[src/rtl/mc_req_frontend.sv]
// Request front-end for the memory controller: buffers host read/write commands
// in an in-order FIFO, issues them as en pulses and returns read data.
module mc_req_frontend #(
  parameter int unsigned DATA_WIDTH = 8,
  parameter int unsigned ADDR_WIDTH = 8,
  parameter int unsigned DEPTH      = 4
) (
  input  logic                    clk,
  input  logic                    reset,
  input  logic                    req_valid,
  output logic                    req_ready,
  input  logic                    req_wr,
  input  logic [ADDR_WIDTH-1:0]   req_addr,
  input  logic [DATA_WIDTH-1:0]   req_wdata,
  output logic                    rsp_valid,
  input  logic                    rsp_ready,
  output logic [DATA_WIDTH-1:0]   rsp_rdata,
  output logic                    mem_en,
  output logic                    mem_w_r,
  output logic [ADDR_WIDTH-1:0]   mem_addr,
  output logic [DATA_WIDTH-1:0]   mem_wdata,
  input  logic [DATA_WIDTH-1:0]   mem_rdata,
  output logic [$clog2(DEPTH):0]  level
);

  localparam int unsigned PTR_W = $clog2(DEPTH);
  localparam int unsigned LVL_W = PTR_W + 1;

  typedef struct packed {
    logic                  wr;
    logic [ADDR_WIDTH-1:0] addr;
    logic [DATA_WIDTH-1:0] data;
  } cmd_t;

  typedef enum logic [1:0] {IDLE, ISSUE, RD_WAIT} state_e;

  state_e                state_q, state_d;
  cmd_t                  fifo_q [DEPTH];
  logic [PTR_W-1:0]      wr_ptr_q, rd_ptr_q;
  logic [LVL_W-1:0]      count_q, count_d;
  logic                  mem_en_q, mem_en_d;
  logic                  mem_w_r_q, mem_w_r_d;
  logic [ADDR_WIDTH-1:0] mem_addr_q, mem_addr_d;
  logic [DATA_WIDTH-1:0] mem_wdata_q, mem_wdata_d;
  logic                  rsp_valid_q, rsp_valid_d;
  logic [DATA_WIDTH-1:0] rsp_rdata_q, rsp_rdata_d;

  logic full_c, empty_c, push_c, pop_c, can_pop_c;
  cmd_t head_c, req_cmd_c;

  assign full_c    = (count_q == LVL_W'(DEPTH));
  assign empty_c   = (count_q == '0);
  assign push_c    = req_valid && !full_c;
  assign head_c    = fifo_q[rd_ptr_q];
  assign req_cmd_c = '{wr: req_wr, addr: req_addr, data: req_wdata};
  // A read may only leave the FIFO once the response slot is free or draining.
  assign can_pop_c = !empty_c && (head_c.wr || !rsp_valid_q || rsp_ready);

  always_comb begin
    state_d     = state_q;
    pop_c       = 1'b0;
    mem_en_d    = 1'b0;
    mem_w_r_d   = mem_w_r_q;
    mem_addr_d  = mem_addr_q;
    mem_wdata_d = mem_wdata_q;
    rsp_valid_d = rsp_valid_q && !rsp_ready;
    rsp_rdata_d = rsp_rdata_q;
    unique case (state_q)
      IDLE: begin
        if (can_pop_c) begin
          pop_c       = 1'b1;
          mem_en_d    = 1'b1;
          mem_w_r_d   = head_c.wr;
          mem_addr_d  = head_c.addr;
          mem_wdata_d = head_c.data;
          state_d     = ISSUE;
        end
      end
      ISSUE: begin
        if (!mem_w_r_q) begin
          state_d = RD_WAIT;
        end else if (can_pop_c) begin
          pop_c       = 1'b1;
          mem_en_d    = 1'b1;
          mem_w_r_d   = head_c.wr;
          mem_addr_d  = head_c.addr;
          mem_wdata_d = head_c.data;
        end else begin
          state_d = IDLE;
        end
      end
      RD_WAIT: begin
        rsp_valid_d = 1'b1;
        rsp_rdata_d = mem_rdata;
        state_d     = IDLE;
      end
      default: state_d = IDLE;
    endcase

    unique case ({push_c, pop_c})
      2'b10:   count_d = count_q + LVL_W'(1);
      2'b01:   count_d = count_q - LVL_W'(1);
      default: count_d = count_q;
    endcase
  end

  always_ff @(posedge clk or negedge reset) begin
    if (!reset) begin
      state_q     <= IDLE;
      wr_ptr_q    <= '0;
      rd_ptr_q    <= '0;
      count_q     <= '0;
      mem_en_q    <= 1'b0;
      mem_w_r_q   <= 1'b0;
      mem_addr_q  <= '0;
      mem_wdata_q <= '0;
      rsp_valid_q <= 1'b0;
      rsp_rdata_q <= '0;
    end else begin
      state_q     <= state_d;
      count_q     <= count_d;
      mem_en_q    <= mem_en_d;
      mem_w_r_q   <= mem_w_r_d;
      mem_addr_q  <= mem_addr_d;
      mem_wdata_q <= mem_wdata_d;
      rsp_valid_q <= rsp_valid_d;
      rsp_rdata_q <= rsp_rdata_d;
      if (push_c) wr_ptr_q <= wr_ptr_q + PTR_W'(1);
      if (pop_c)  rd_ptr_q <= rd_ptr_q + PTR_W'(1);
    end
  end

  // Payload storage needs no reset; occupancy is tracked by the pointers.
  always_ff @(posedge clk) begin
    if (push_c) fifo_q[wr_ptr_q] <= req_cmd_c;
  end

  assign req_ready = !full_c;
  assign rsp_valid = rsp_valid_q;
  assign rsp_rdata = rsp_rdata_q;
  assign mem_en    = mem_en_q;
  assign mem_w_r   = mem_w_r_q;
  assign mem_addr  = mem_addr_q;
  assign mem_wdata = mem_wdata_q;
  assign level     = count_q;

endmodule

[config.mk]
export PLATFORM = asap7
export DESIGN_NAME = mc_req_frontend
export DESIGN_NICKNAME = d
export VERILOG_FILES = /design/src/rtl/mc_req_frontend.sv
export SDC_FILE = /design/constraint.sdc
export NUM_CORES = 1
export LEC_CHECK = 0
export BUFFER_PORTS_ARGS = -buffer_cell BUFx2_ASAP7_75t_R
export CORE_MARGIN = 1
export CORE_UTILIZATION = 30
export CORNER = TC
export CTS_BUF_LIST = BUFx2_ASAP7_75t_R BUFx4_ASAP7_75t_R BUFx8_ASAP7_75t_R
export DETAILED_ROUTE_END_ITERATION = 8
export SYNTH_ARGS = -nofsm -noshare
export SYNTH_HDL_FRONTEND = slang
export SYNTH_SLANG_ARGS = --single-unit
[constraint.sdc]
# times in ps, capacitances in fF
create_clock -name clk -period 390 [get_ports clk]
set_input_delay 58.5 -clock clk [delete_from_list [all_inputs] [get_ports clk]]
set_output_delay 58.5 -clock clk [all_outputs]
set_load 3 [all_outputs]
==> After elaboration in Yosys (flattened, before gate mapping) <==
Memories as Yosys holds them, arrays and structs flattened.
Index checks and enable logic that the tools add are counted.
{ "op_classes": {"n_eq_ne": 8, "n_reduce_logical": 16, "n_addsub": 4, "n_mux": 21} }
{ "op_table": {"columns": ["operator", "n"], "rows": [
  ["8-bit two-way mux", 4],
  ["8-bit case mux with 2 select lines", 2],
  ["1-bit two-way mux", 8],
  ["2-bit two-way mux", 3],
  ["3-bit case mux with 2 select lines", 1],
  ["2-bit AND reduction", 3],
  ["2-bit by 1-bit adder with 2-bit output (second input constant)", 2],
  ["2-bit by 1-bit == test with 1-bit output (second input constant)", 2],
  ["2-bit == test (second input constant)", 2],
  ["1-bit logical NOT", 4],
  ["2-bit != test (second input constant)", 2],
  ["1-bit case mux with 2 select lines", 2],
  ["2-bit case mux with 2 select lines", 1],
  ["2-bit nonzero test", 2],
  ["3-bit by 1-bit adder with 3-bit output (second input constant)", 1],
  ["3-bit == test (second input constant)", 1],
  ["1-bit logical AND", 3],
  ["3-bit logical NOT", 1],
  ["3-bit != test (second input constant)", 1],
  ["3-bit by 1-bit subtractor with 3-bit output (second input constant)", 1],
  ["2-bit logical NOT", 1],
  ["1-bit logical OR", 2]
]} }
{ "totals": {"memories": 1, "reg_bits": 36, "out_inout_bits": 31, "in_bits": 29, "ramBits": 68} }
{ "memory_table": {"columns": ["memory", "depth", "width", "rd", "rd_ports_with_merged_regs", "write_ports", "line", "source"], "rows": [
  ["fifo_q", 4, 17, 1, 0, 1, "38", "cmd_t fifo_q [DEPTH];"]
]} }

==> Logic depth before layout (Yosys ltp) <==
Gate-level depths: netlist of run 1.
{ "depth": {"word_depth": 9, "mapped_depth": 8} }

==> Worst setup path before layout of run 1 <==
Ideal clock, no wire load.
{ "synth_timing": {"path_type": "reg-to-reg", "from": "register rd_ptr_q[0]", "to": "register mem_addr_q[7] (netlist: mem_addr[7])", "path_buffers": 2, "setup_slack_ps": 115.3, "path_stages_with_launch": 8, "t_required_ps": 369.4, "t_arrival_ps": 254.1, "cell_sequence": "DFFASRHQNx1 BUFx6f AND2x4 AO21x1 AOI22x1 BUFx6f AND5x1 AO221x2"} }
{ "synth_via": {"elab_chain_cells": 7} }
{ "synth_rtl": {"columns": ["element", "line", "source"], "rows": [
  ["start, declared", "39", "logic [PTR_W-1:0] wr_ptr_q, rd_ptr_q;"],
  ["start signal, assigned", "129", "if (pop_c) rd_ptr_q <= rd_ptr_q + PTR_W'(1);"],
  ["memory read 4 x 17 bit *", null, null],
  ["1-bit logical OR (2 in series)", "57", "assign can_pop_c = !empty_c && (head_c.wr || !rsp_valid_q || rsp_ready);"],
  ["1-bit logical AND", "57", null],
  ["8-bit two-way mux *", "70, 82", null],
  ["8-bit two-way mux", "80", "if (!mem_w_r_q) begin"],
  ["8-bit case mux with 2 select lines *", "68", "unique case (state_q)"],
  ["end signal, assigned", "124", "mem_addr_q <= mem_addr_d;"],
  ["end, declared", "43", "logic [ADDR_WIDTH-1:0] mem_addr_q, mem_addr_d;"]
]} }
Mark *: on every way between the ends. The rest lies on a longest branch, timed or not. The select of a mux whose other input is x is not followed.
A chain may end at the register's enable or synchronous reset.

==> Worst setup path in the final report of run 1 <==
{ "layout_timing": {"from": "register count_q[1] (netlist: level[1])", "to": "register rd_ptr_q[0]"} }
{ "layout_via": {"elab_chain_cells": 6} }
{ "layout_rtl": {"columns": ["element", "line", "source"], "rows": [
  ["start, declared", "40", "logic [LVL_W-1:0] count_q, count_d;"],
  ["start signal, assigned", "121", "count_q <= count_d;"],
  ["3-bit logical NOT *", "52", "assign empty_c = (count_q == '0);"],
  ["1-bit logical NOT *", "57", null],
  ["1-bit logical AND *", "57", null],
  ["1-bit two-way mux *", "70, 82", null],
  ["1-bit two-way mux", "80", null],
  ["1-bit case mux with 2 select lines *", "68", null]
]} }
Mark *: on every way between the ends. The rest lies on a longest branch, timed or not.

==> results_dict.tcl, run 1 <==
set metrics [dict create \
    grt_pass1_vias 4036 \
    synthTopCellsByArea "DFFHQNx1 (29%), DFFASRHQNx1 (20%), AO21x1 (11%)" \
    cp.required_ps 440 \
    areaGrowthSynthToFinish_pct 11.66 \
    drc 0 \
    max-slew-margin-rel_pct 47.88 \
    status "finished clean" \
    route.m4.wl_um 123 \
    io_buffers 59 \
    tns_ps 0 \
    path_class "flip-flop to flip-flop" \
    register_area_um2 33.48 \
    grt.total_usage_pct 5.626 \
    wl_per_cell_um 1.976 \
    worstSetupStartpointType "flip-flop" \
    dp_hpwl_um 884 \
    final_nets 587 \
    multi_input_area_um2 29.44 \
    p_leak_nw 51.65 \
    postCtsSetupRepairBufs 0 \
    switching_power_uw 639.4 \
    grt_util_m3_pct 11.27 \
    wl_m3_um 648 \
    power_density_nw_per_um2 22150 \
    ys_types 34 \
    design.core.area_um2 222.9 \
    n_antenna_cell 0 \
    cp_top_family "simple AND/OR/NAND/NOR gates" \
    synth_area_leader_cell "DFFHQNx1" \
    initialDrtViolationCount 103 \
    io_pins 60 \
    synth_top_area_share_pct 29.10 \
    ctsResizeCount 0 \
    die_x_um 17.07 \
    avgSynthCellArea_um2 0.1423 \
    path_max_fanout 22 \
    comb_power_share_pct 48.6 \
    slew_violations 0 \
    cp_cell_sequence "NAND3x1 > AND3x2 > NAND2x1 > XNOR2x2" \
    cp_num_buf_inv 0 \
    root_buffer "BUFx4" \
    placed_cells 657 \
    busiest_layer "M2" \
    cts_tree "done" \
    num_vias 4451 \
    final-setup-viol-count 0 \
    crit_path_end_kind "flip-flop" \
    initial_core_util_pct 30.57 \
    clkPwrFrac_pct 9.4 \
    internal-power_mw 1.046 \
    vias_per_cell 6.614 \
    postCtsHoldBufs 0 \
    fillerInstances 1019 \
    rows 55 \
    m2_usage_pct 12.27 \
    period_needed_ps 348.7 \
    drive_gt1_share_pct 25.04 \
    max_stage_delay_ps 94 \
    grt_setup_unrepaired "no" \
    syn-instance-count 479 \
    slowest_stage "DFFASRHQNx1" \
    insertion_delay_ps 68 \
    finalWorstSetupSlack_ps 41.34 \
    final_cell_mix "AO21x1 (82), NOR2x1 (69), DFFHQNx1 (68)" \
    syn-cell-area_um2 68.15 \
    fin_crit_sh_pct 89.40 \
    hold_class "input port to flip-flop" \
    worst_slew_pin_slew_ps 166.8 \
    ant_nets 0 \
    place.gp.congestion 0.5555 \
    peakVddDrop_uv 4992 \
    wl_mm 1.330 \
    clockBufferDepth 2 \
    yosys_register_bits 104 \
    final_cells 673 \
    die_h_um 17.07 \
    wl_m2_um 520 \
    globalRouteOverflowTotal 0 \
    ys_seq_area_share_pct 49.12 \
    numClockSinks 104 \
    cp_data_arrival_time_ps 398 \
    sequentialPowerShare_pct 42.0 \
    max_cap_viol_count 0 \
    fin_skew_ps 5.285 \
    grt.m4_usage_pct 2.511 \
    htree_num_levels 3 \
    die_area_um2 291.4 \
    ys.flop_type "DFFHQNx1" \
    hold_violations 0 \
    dr.pass1.iters 4 \
    numCtsBuffers 9 \
    grt_pass1_wl_mm 2.048 \
    grt_max_degree 37 \
    final_common_cell "AO21x1" \
    hold_ws_ps 12.50 \
    yosys_warnings 1 \
    preCtsSetupSlack_ps 51.93 \
    synth-async-reset-ratio_pct 34.62 \
    clk_pin_slew_ps 30 \
    swShare_pct 37.93 \
    fmax_mhz 2868 \
]
## cell families after synthesis
group / Yosys count / share of synthesized area [%]
other: 1 / 0.06418
AO/OA/AOI/OAI: 128 / 19.34
XOR/XNOR: 6 / 1.433
flip-flops: 104 / 49.12
AND/OR/NAND/NOR: 165 / 22.42
buffers and inverters: 75 / 7.617
## flip-flops by register name, summed over array words and instances, names as in the netlist
register   flops
rsp_rdata      8
state_q        2
mem_wdata      8
rd_ptr_q       2
mem_w_r        1
fifo_q        68
wr_ptr_q       2
rsp_valid      1
mem_en         1
level          3
mem_addr       8
## stage by stage
stage	utilization [%]	power, mW	instance area (µm²)
floorplan	-	1.454	69.68
global placement	33.47	1.533	74.62
detailed placement	33.47	1.546	74.62
CTS	34.13	1.695	76.09
global route	34.13	1.750	76.09
finish	34.13	1.686	76.09
## cell usage after synthesis (all sizes together) (5+ instances only)
cell type,n
XNOR2,6
AND3,15
AOI21,19
DFFHQN,68
OR2,5
AO221,16
AO21,82
DFFASRHQN,36
INV,41
NAND2,33
AND2,23
AND4,5
NOR2,69
AND5,13
BUF,34
## final timing paths
path | start | to | slack, ps | cells after the start
worst max-delay path | level[1] | rd_ptr_q[0] | 41 | 4
worst min-delay path | req_addr[3] | fifo_q[0][11] | 12 | 2
worst max register to register | level[1] | rd_ptr_q[0] | 41 | 4
worst min register to register | fifo_q[1][8] | fifo_q[1][8] | 68 | 2
max in group asynchronous | reset | mem_addr[6] | 338 | 1
min in group asynchronous | reset | rsp_rdata[1] | 17 | 1
## final cells by class
cell class,count,area share (%)
Clock inverter,5,0.5365
Multi-Input combinational cell,299,38.69
Tap cell,110,4.215
Timing Repair Buffer,67,6.725
Tie cell,36,2.069
Sequential cell,104,43.99
Inverter,41,2.376
Clock buffer,11,1.399
## power groups by stage
| stage | sequential, mW | combinational, mW | clock [mW] |
|---|---|---|---|
| finish | 0.708 | 0.820 | 0.158 |
| detailed placement | 0.723 | 0.823 | 0 |
| global route | 0.718 | 0.863 | 0.169 |
| floorplan | 0.700 | 0.755 | 0 |
| global placement | 0.720 | 0.813 | 0 |
| CTS | 0.709 | 0.826 | 0.160 |
## worst reg2reg max path, stage by stage (launching register included)
cell	delay, ps
DFFASRHQNx1	94
NAND3x1	39
AND3x2	65
NAND2x1	83
XNOR2x2	50
## layer usage
| layer | share of wire [%] | up-vias |
|---|---|---|
| M2 | 39 | 2476 |
| M3 | 49 | 212 |
| M7 | 0.075 | - |
| M1 | - | 1718 |
| M6 | 0 | 2 |
| M5 | 2.6 | 2 |
| M4 | 9.2 | 41 |
No activity file was read; power rests on OpenSTA's default activity.
==> run 2: changes to the inputs <==
--- a/config.mk
+++ b/config.mk
@@ -6,11 +6,15 @@
 export NUM_CORES = 1
 export LEC_CHECK = 0
 export BUFFER_PORTS_ARGS = -buffer_cell BUFx2_ASAP7_75t_R
+export CELL_PAD_IN_SITES_DETAIL_PLACEMENT = 1
+export CELL_PAD_IN_SITES_GLOBAL_PLACEMENT = 2
 export CORE_MARGIN = 1
 export CORE_UTILIZATION = 30
 export CORNER = TC
 export CTS_BUF_LIST = BUFx2_ASAP7_75t_R BUFx4_ASAP7_75t_R BUFx8_ASAP7_75t_R
 export DETAILED_ROUTE_END_ITERATION = 8
+export PLACE_DENSITY_LB_ADDON = 0.1
+export REMOVE_ABC_BUFFERS = 1
 export SYNTH_ARGS = -nofsm -noshare
 export SYNTH_HDL_FRONTEND = slang
 export SYNTH_SLANG_ARGS = --single-unit
==> constraint.sdc (replaced) <==
# times in ps, capacitances in fF
create_clock -name clk -period 400 [get_ports clk]
set_input_delay 60 -clock clk [delete_from_list [all_inputs] [get_ports clk]]
set_output_delay 60 -clock clk [all_outputs]
set_load 3 [all_outputs]
==> run 2 against run 1 <==
Sequential power shrank 3%. Fmax grew 6.4%. Count of clock-buffer cells in the layout unchanged. Power fell by 0.65%. Register-to-register slack better by 31 ps. Flip-flop and latch count did not move. Clock power grew 8%. Combinational power is 0.5% lower. Cell count is 0.30% higher. Cell area increased by 0.42%. Highest routed layer is now M5.
==> results_dict.tcl, run 2 (synthesized netlist as in run 1, its figures left out) <==
set metrics [dict create \
    design.core.area_um2 222.9 \
    slew_violations 0 \
    fillerInstances 1247 \
    cp_top_family "compound AO/OA/AOI/OAI gates" \
    finalWorstSetupSlack_ps 72.27 \
    max_stage_delay_ps 75 \
    worstSetupStartpointType "flip-flop" \
    globalRouteOverflowTotal 0 \
    busiest_layer "M2" \
    wl_per_cell_um 2.176 \
    clk_pin_slew_ps 31 \
    multi_input_area_um2 29.44 \
    io_pins 60 \
    grt.total_usage_pct 6.336 \
    postCtsHoldBufs 0 \
    crit_path_end_kind "flip-flop" \
    dp_hpwl_um 946.6 \
    final_common_cell "AO21x1" \
    vias_per_cell 6.443 \
    final_nets 589 \
    peakVddDrop_uv 4077 \
    path_class "flip-flop to flip-flop" \
    period_needed_ps 327.7 \
    final_cell_mix "AO21x1 (82), NOR2x1 (69), DFFHQNx1 (68)" \
    ctsResizeCount 0 \
    cts_tree "done" \
    largest_register_ffs 68 \
    cp_data_arrival_time_ps 378 \
    initialDrtViolationCount 68 \
    drive_gt1_share_pct 25.31 \
    status "finished clean" \
    grt_setup_unrepaired "no" \
    initial_core_util_pct 30.57 \
    io_buffers 59 \
    num_vias 4349 \
    worst_slew_pin_slew_ps 176.3 \
    preCtsSetupSlack_ps 74.75 \
    final_core_util_pct 34.28 \
    areaGrowthSynthToFinish_pct 12.13 \
    grt_pass1_wl_mm 2.265 \
    cp.required_ps 450 \
    clockBufferDepth 2 \
    slowest_stage "DFFASRHQNx1" \
    insertion_delay_ps 67 \
    dr.pass1.iters 3 \
    hold_violations 0 \
    numClockSinks 104 \
    place.gp.congestion 0.5150 \
    die_h_um 17.07 \
    n_antenna_cell 0 \
    grt_util_m3_pct 12.51 \
    drc 0 \
    grt_max_degree 37 \
    tns_ps 0 \
    hold_ws_ps 13.71 \
    hold_class "input port to flip-flop" \
    cp_num_buf_inv 2 \
    register_area_um2 33.48 \
    numCtsBuffers 9 \
    die_area_um2 291.4 \
    grt.m4_usage_pct 1.637 \
    path_max_fanout 13 \
    grt_pass1_vias 4228 \
    total_power_mw 1.675 \
    r2r_slack_ps 72 \
    m2_usage_pct 14.79 \
    rows 55 \
    htree_num_levels 3 \
    ant_nets 0 \
    postCtsSetupRepairBufs 0 \
    wl_mm 1.469 \
    fmax_mhz 3051 \
    power_density_nw_per_um2 21920 \
    root_buffer "BUFx4" \
    die_x_um 17.07 \
    fin_skew_ps 4.779 \
    final-setup-viol-count 0 \
    cp_cell_sequence "INVx1 > AO21x1 > AOI22x1 > NAND2x1 > BUFx3 > AO221x2" \
    max-slew-margin-rel_pct 44.90 \
    p_leak_nw 52.00 \
    fin_crit_sh_pct 81.93 \
    largest-register "fifo_q" \
    max_cap_viol_count 0 \
]
## run 2: changes by cell type in the layout (fill, tap and decap cells not counted), moves of 2 or more
cell   delta
BUFx2     -2
INVx3     +3
BUFx3     +3
BUFx8     +2
INVx4     -2
## run 2: final cells by class
type	count	share of cell area, %
clock inverters	5	0.5342
inverters	41	2.366
flip-flops and latches	104	43.81
tie cells	36	2.061
repair buffers	69	6.850
multi-input cells	299	38.52
well taps	110	4.198
clock buffers	11	1.660
## run 2: worst paths after layout
path / start / endpoint / depth (start not counted)
hold reg to reg: fifo_q[1][8] / fifo_q[1][8] / 2
min in group asynchronous: reset / wr_ptr_q[1] / 1
setup reg to reg: rd_ptr_q[0] / mem_wdata[1] / 6
max in group asynchronous: reset / mem_wdata[7] / 1
hold / removal: req_wdata[4] / fifo_q[2][4] / 2
setup / recovery: rd_ptr_q[0] / mem_wdata[1] / 6
## run 2: power by group
part / internal (mW) / switching, mW / total, mW
Clock: 0.0635 / 0.107 / 0.170
Combinational: 0.398 / 0.418 / 0.816
Sequential: 0.577 / 0.111 / 0.688
## run 2: metal layers
metal  vias up  routed length (µm)
M1        1721                   -
M2        2431                 652
M3         163                 691
M4          34                  85
M5           0                  40
M6           0                   0
M7           -                   0
## run 2: metrics by stage
step / instance area [µm²] / cells
after global placement: 74.74 / 659
final: 76.41 / 675
after floorplan: 66.30 / 480
after CTS: 76.41 / 675
after detailed placement: 74.74 / 659
after global routing: 76.41 / 675
==> run 3: changes to the inputs <==
==> constraint.sdc (replaced) <==
# times in ps, capacitances in fF
create_clock -name clk -period 290 [get_ports clk]
set_input_delay 43.5 -clock clk [delete_from_list [all_inputs] [get_ports clk]]
set_output_delay 43.5 -clock clk [all_outputs]
set_load 3 [all_outputs]
==> run 3 against run 2 <==
Wire length up 1.1%. Largest cell class unchanged. Count of clock-buffer cells in the layout shrank 1. First-iteration DRC count grew 18%. Clock skew up 0.26 ps. Combinational power up 43%. Fmax rose by 16%. Power rose by 40%. Critical path type unchanged. Clock power rose by 35%. Highest routed layer unchanged.
==> results_dict.tcl, run 3 (synthesized netlist as in run 1, its figures left out) <==
set metrics [dict create \
    root_buffer "BUFx4" \
    drc 0 \
    io_pins 60 \
    r2r_slack_ps 8 \
    cp_cell_sequence "AND2x2 > AO21x1 > AOI22x1 > BUFx3 > AND5x1 > AO221x2" \
    final_core_util_pct 35.49 \
    globalRouteOverflowTotal 0 \
    num_vias 4493 \
    ant_nets 0 \
    rows 55 \
    cp_num_buf_inv 1 \
    place_area_um2 76.05 \
    drive_gt1_share_pct 29.43 \
    initial_core_util_pct 30.57 \
    peakVddDrop_uv 7412 \
    crit_start "rd_ptr_q[0]" \
    io_buffers 59 \
    path_max_fanout 8 \
    wl_per_cell_um 2.097 \
    insertion_delay_ps 68 \
    hold_class "input port to asynchronous set/reset pin" \
    reg2reg_from "rd_ptr_q[0]" \
    areaGrowthSynthToFinish_pct 16.11 \
    p_leak_nw 55.36 \
    initialDrtViolationCount 80 \
    die_h_um 17.07 \
    numCtsBuffers 9 \
    numClockSinks 104 \
    max_cap_viol_count 0 \
    status "finished clean" \
    die_area_um2 291.4 \
    fin_skew_ps 5.038 \
    final-setup-viol-count 0 \
    final_area_um2 79.13 \
    final_cell_mix "AO21x1 (82), BUFx2 (79), NOR2x1 (69)" \
    cp.required_ps 339 \
    fin_crit_sh_pct 97.25 \
    n_antenna_cell 0 \
    preCtsSetupSlack_ps 12.09 \
    clk_pin_slew_ps 32 \
    grt_pass1_vias 4478 \
    final_nets 622 \
    slowest_stage "DFFASRHQNx1" \
    clockBufferDepth 2 \
    grt_setup_unrepaired "yes" \
    cp_data_arrival_time_ps 331 \
    vias_per_cell 6.346 \
    finalWorstSetupSlack_ps 7.961 \
    fmax_mhz 3546 \
    total_power_mw 2.347 \
    hold_ws_ps 2.442 \
    die_x_um 17.07 \
    wl_mm 1.485 \
    htree_num_levels 3 \
    period_needed_ps 282.0 \
    max-slew-margin-rel_pct 45.46 \
    reg2regPathDepth 6 \
    dr.pass1.iters 3 \
    crit_path_end_kind "flip-flop" \
    dp_hpwl_um 978.3 \
    ctsResizeCount 0 \
    largest-register "fifo_q" \
    grt.total_usage_pct 6.429 \
    final_common_cell "AO21x1" \
    design.core.area_um2 222.9 \
    power_density_nw_per_um2 29670 \
    worstSetupStartpointType "flip-flop" \
    cp_top_family "compound AO/OA/AOI/OAI gates" \
    hold_violations 0 \
    worst_slew_pin_slew_ps 174.5 \
    slew_violations 0 \
    cts_tree "done" \
    grt_pass1_wl_mm 2.327 \
    place.gp.congestion 0.5497 \
    r2r-end "mem_addr[6]" \
    path_class "flip-flop to flip-flop" \
    max_stage_delay_ps 79 \
    grt_max_degree 37 \
    largest_register_ffs 68 \
]
-- run 3: cell types whose count changed in the layout (fill, tap and decap cells not counted), sizes merged --
| cell | change |
|---|---|
| BUF | +32 |
| INV | +1 |
-- run 3: cell type report --
| class | count | area (µm²) |
|---|---|---|
| sequential | 104 | 33.48 |
| clock buffer | 10 | 1.094 |
| clock inverter | 6 | 0.5249 |
| fill | 1305 | 143.8 |
| inverter | 41 | 1.808 |
| tie | 36 | 1.575 |
| timing repair buffer | 102 | 8.004 |
| tap | 110 | 3.208 |
| multi-input combinational | 299 | 29.44 |
-- run 3: power breakdown --
group / leakage [nW] / total (mW) / internal (mW) / switching [mW]
combinational: 31.7 / 1.17 / 0.584 / 0.589
clock: 1.93 / 0.229 / 0.0783 / 0.151
sequential: 21.8 / 0.946 / 0.796 / 0.150
-- run 3: worst max path at each step --
| stage | end | cells past startpoint |
|---|---|---|
| after floorplan | level[1] | 5 |
| after global placement | mem_wdata[1] | 6 |
| after detailed placement | mem_wdata[7] | 6 |
| after CTS | mem_addr[6] | 6 |
| after global routing | mem_addr[6] | 6 |
| final | mem_addr[6] | 6 |
-- run 3: worst register-to-register path, stage delays in order (launching register included) --
cell         delay (ps)
DFFASRHQNx1          79
AND2x2               30
AO21x1               26
AOI22x1              32
BUFx3                34
AND5x1               41
AO221x2              22
-- run 3: repair_timing --
item,CTS,global route
setup buffers,0,0
hold buffers,17,3
hold endpoints to repair,67,3
endpoints found under the setup margin,0,1
-- run 3: stage by stage --
stage / TNS, ps / std cells
floorplan: -7022 / 480
global placement: 0 / 672
detailed placement: 0 / 672
CTS: 0 / 705
global route: -0.7934 / 708
finish: 0 / 708
-- run 3: metal layers --
layer / GRT usage, % / wire length (µm)
M5: 1.837 / 36
M6: 0 / 0
M2: 15.28 / 672
M3: 12.68 / 698
M4: 1.610 / 78
M7: 0 / 0
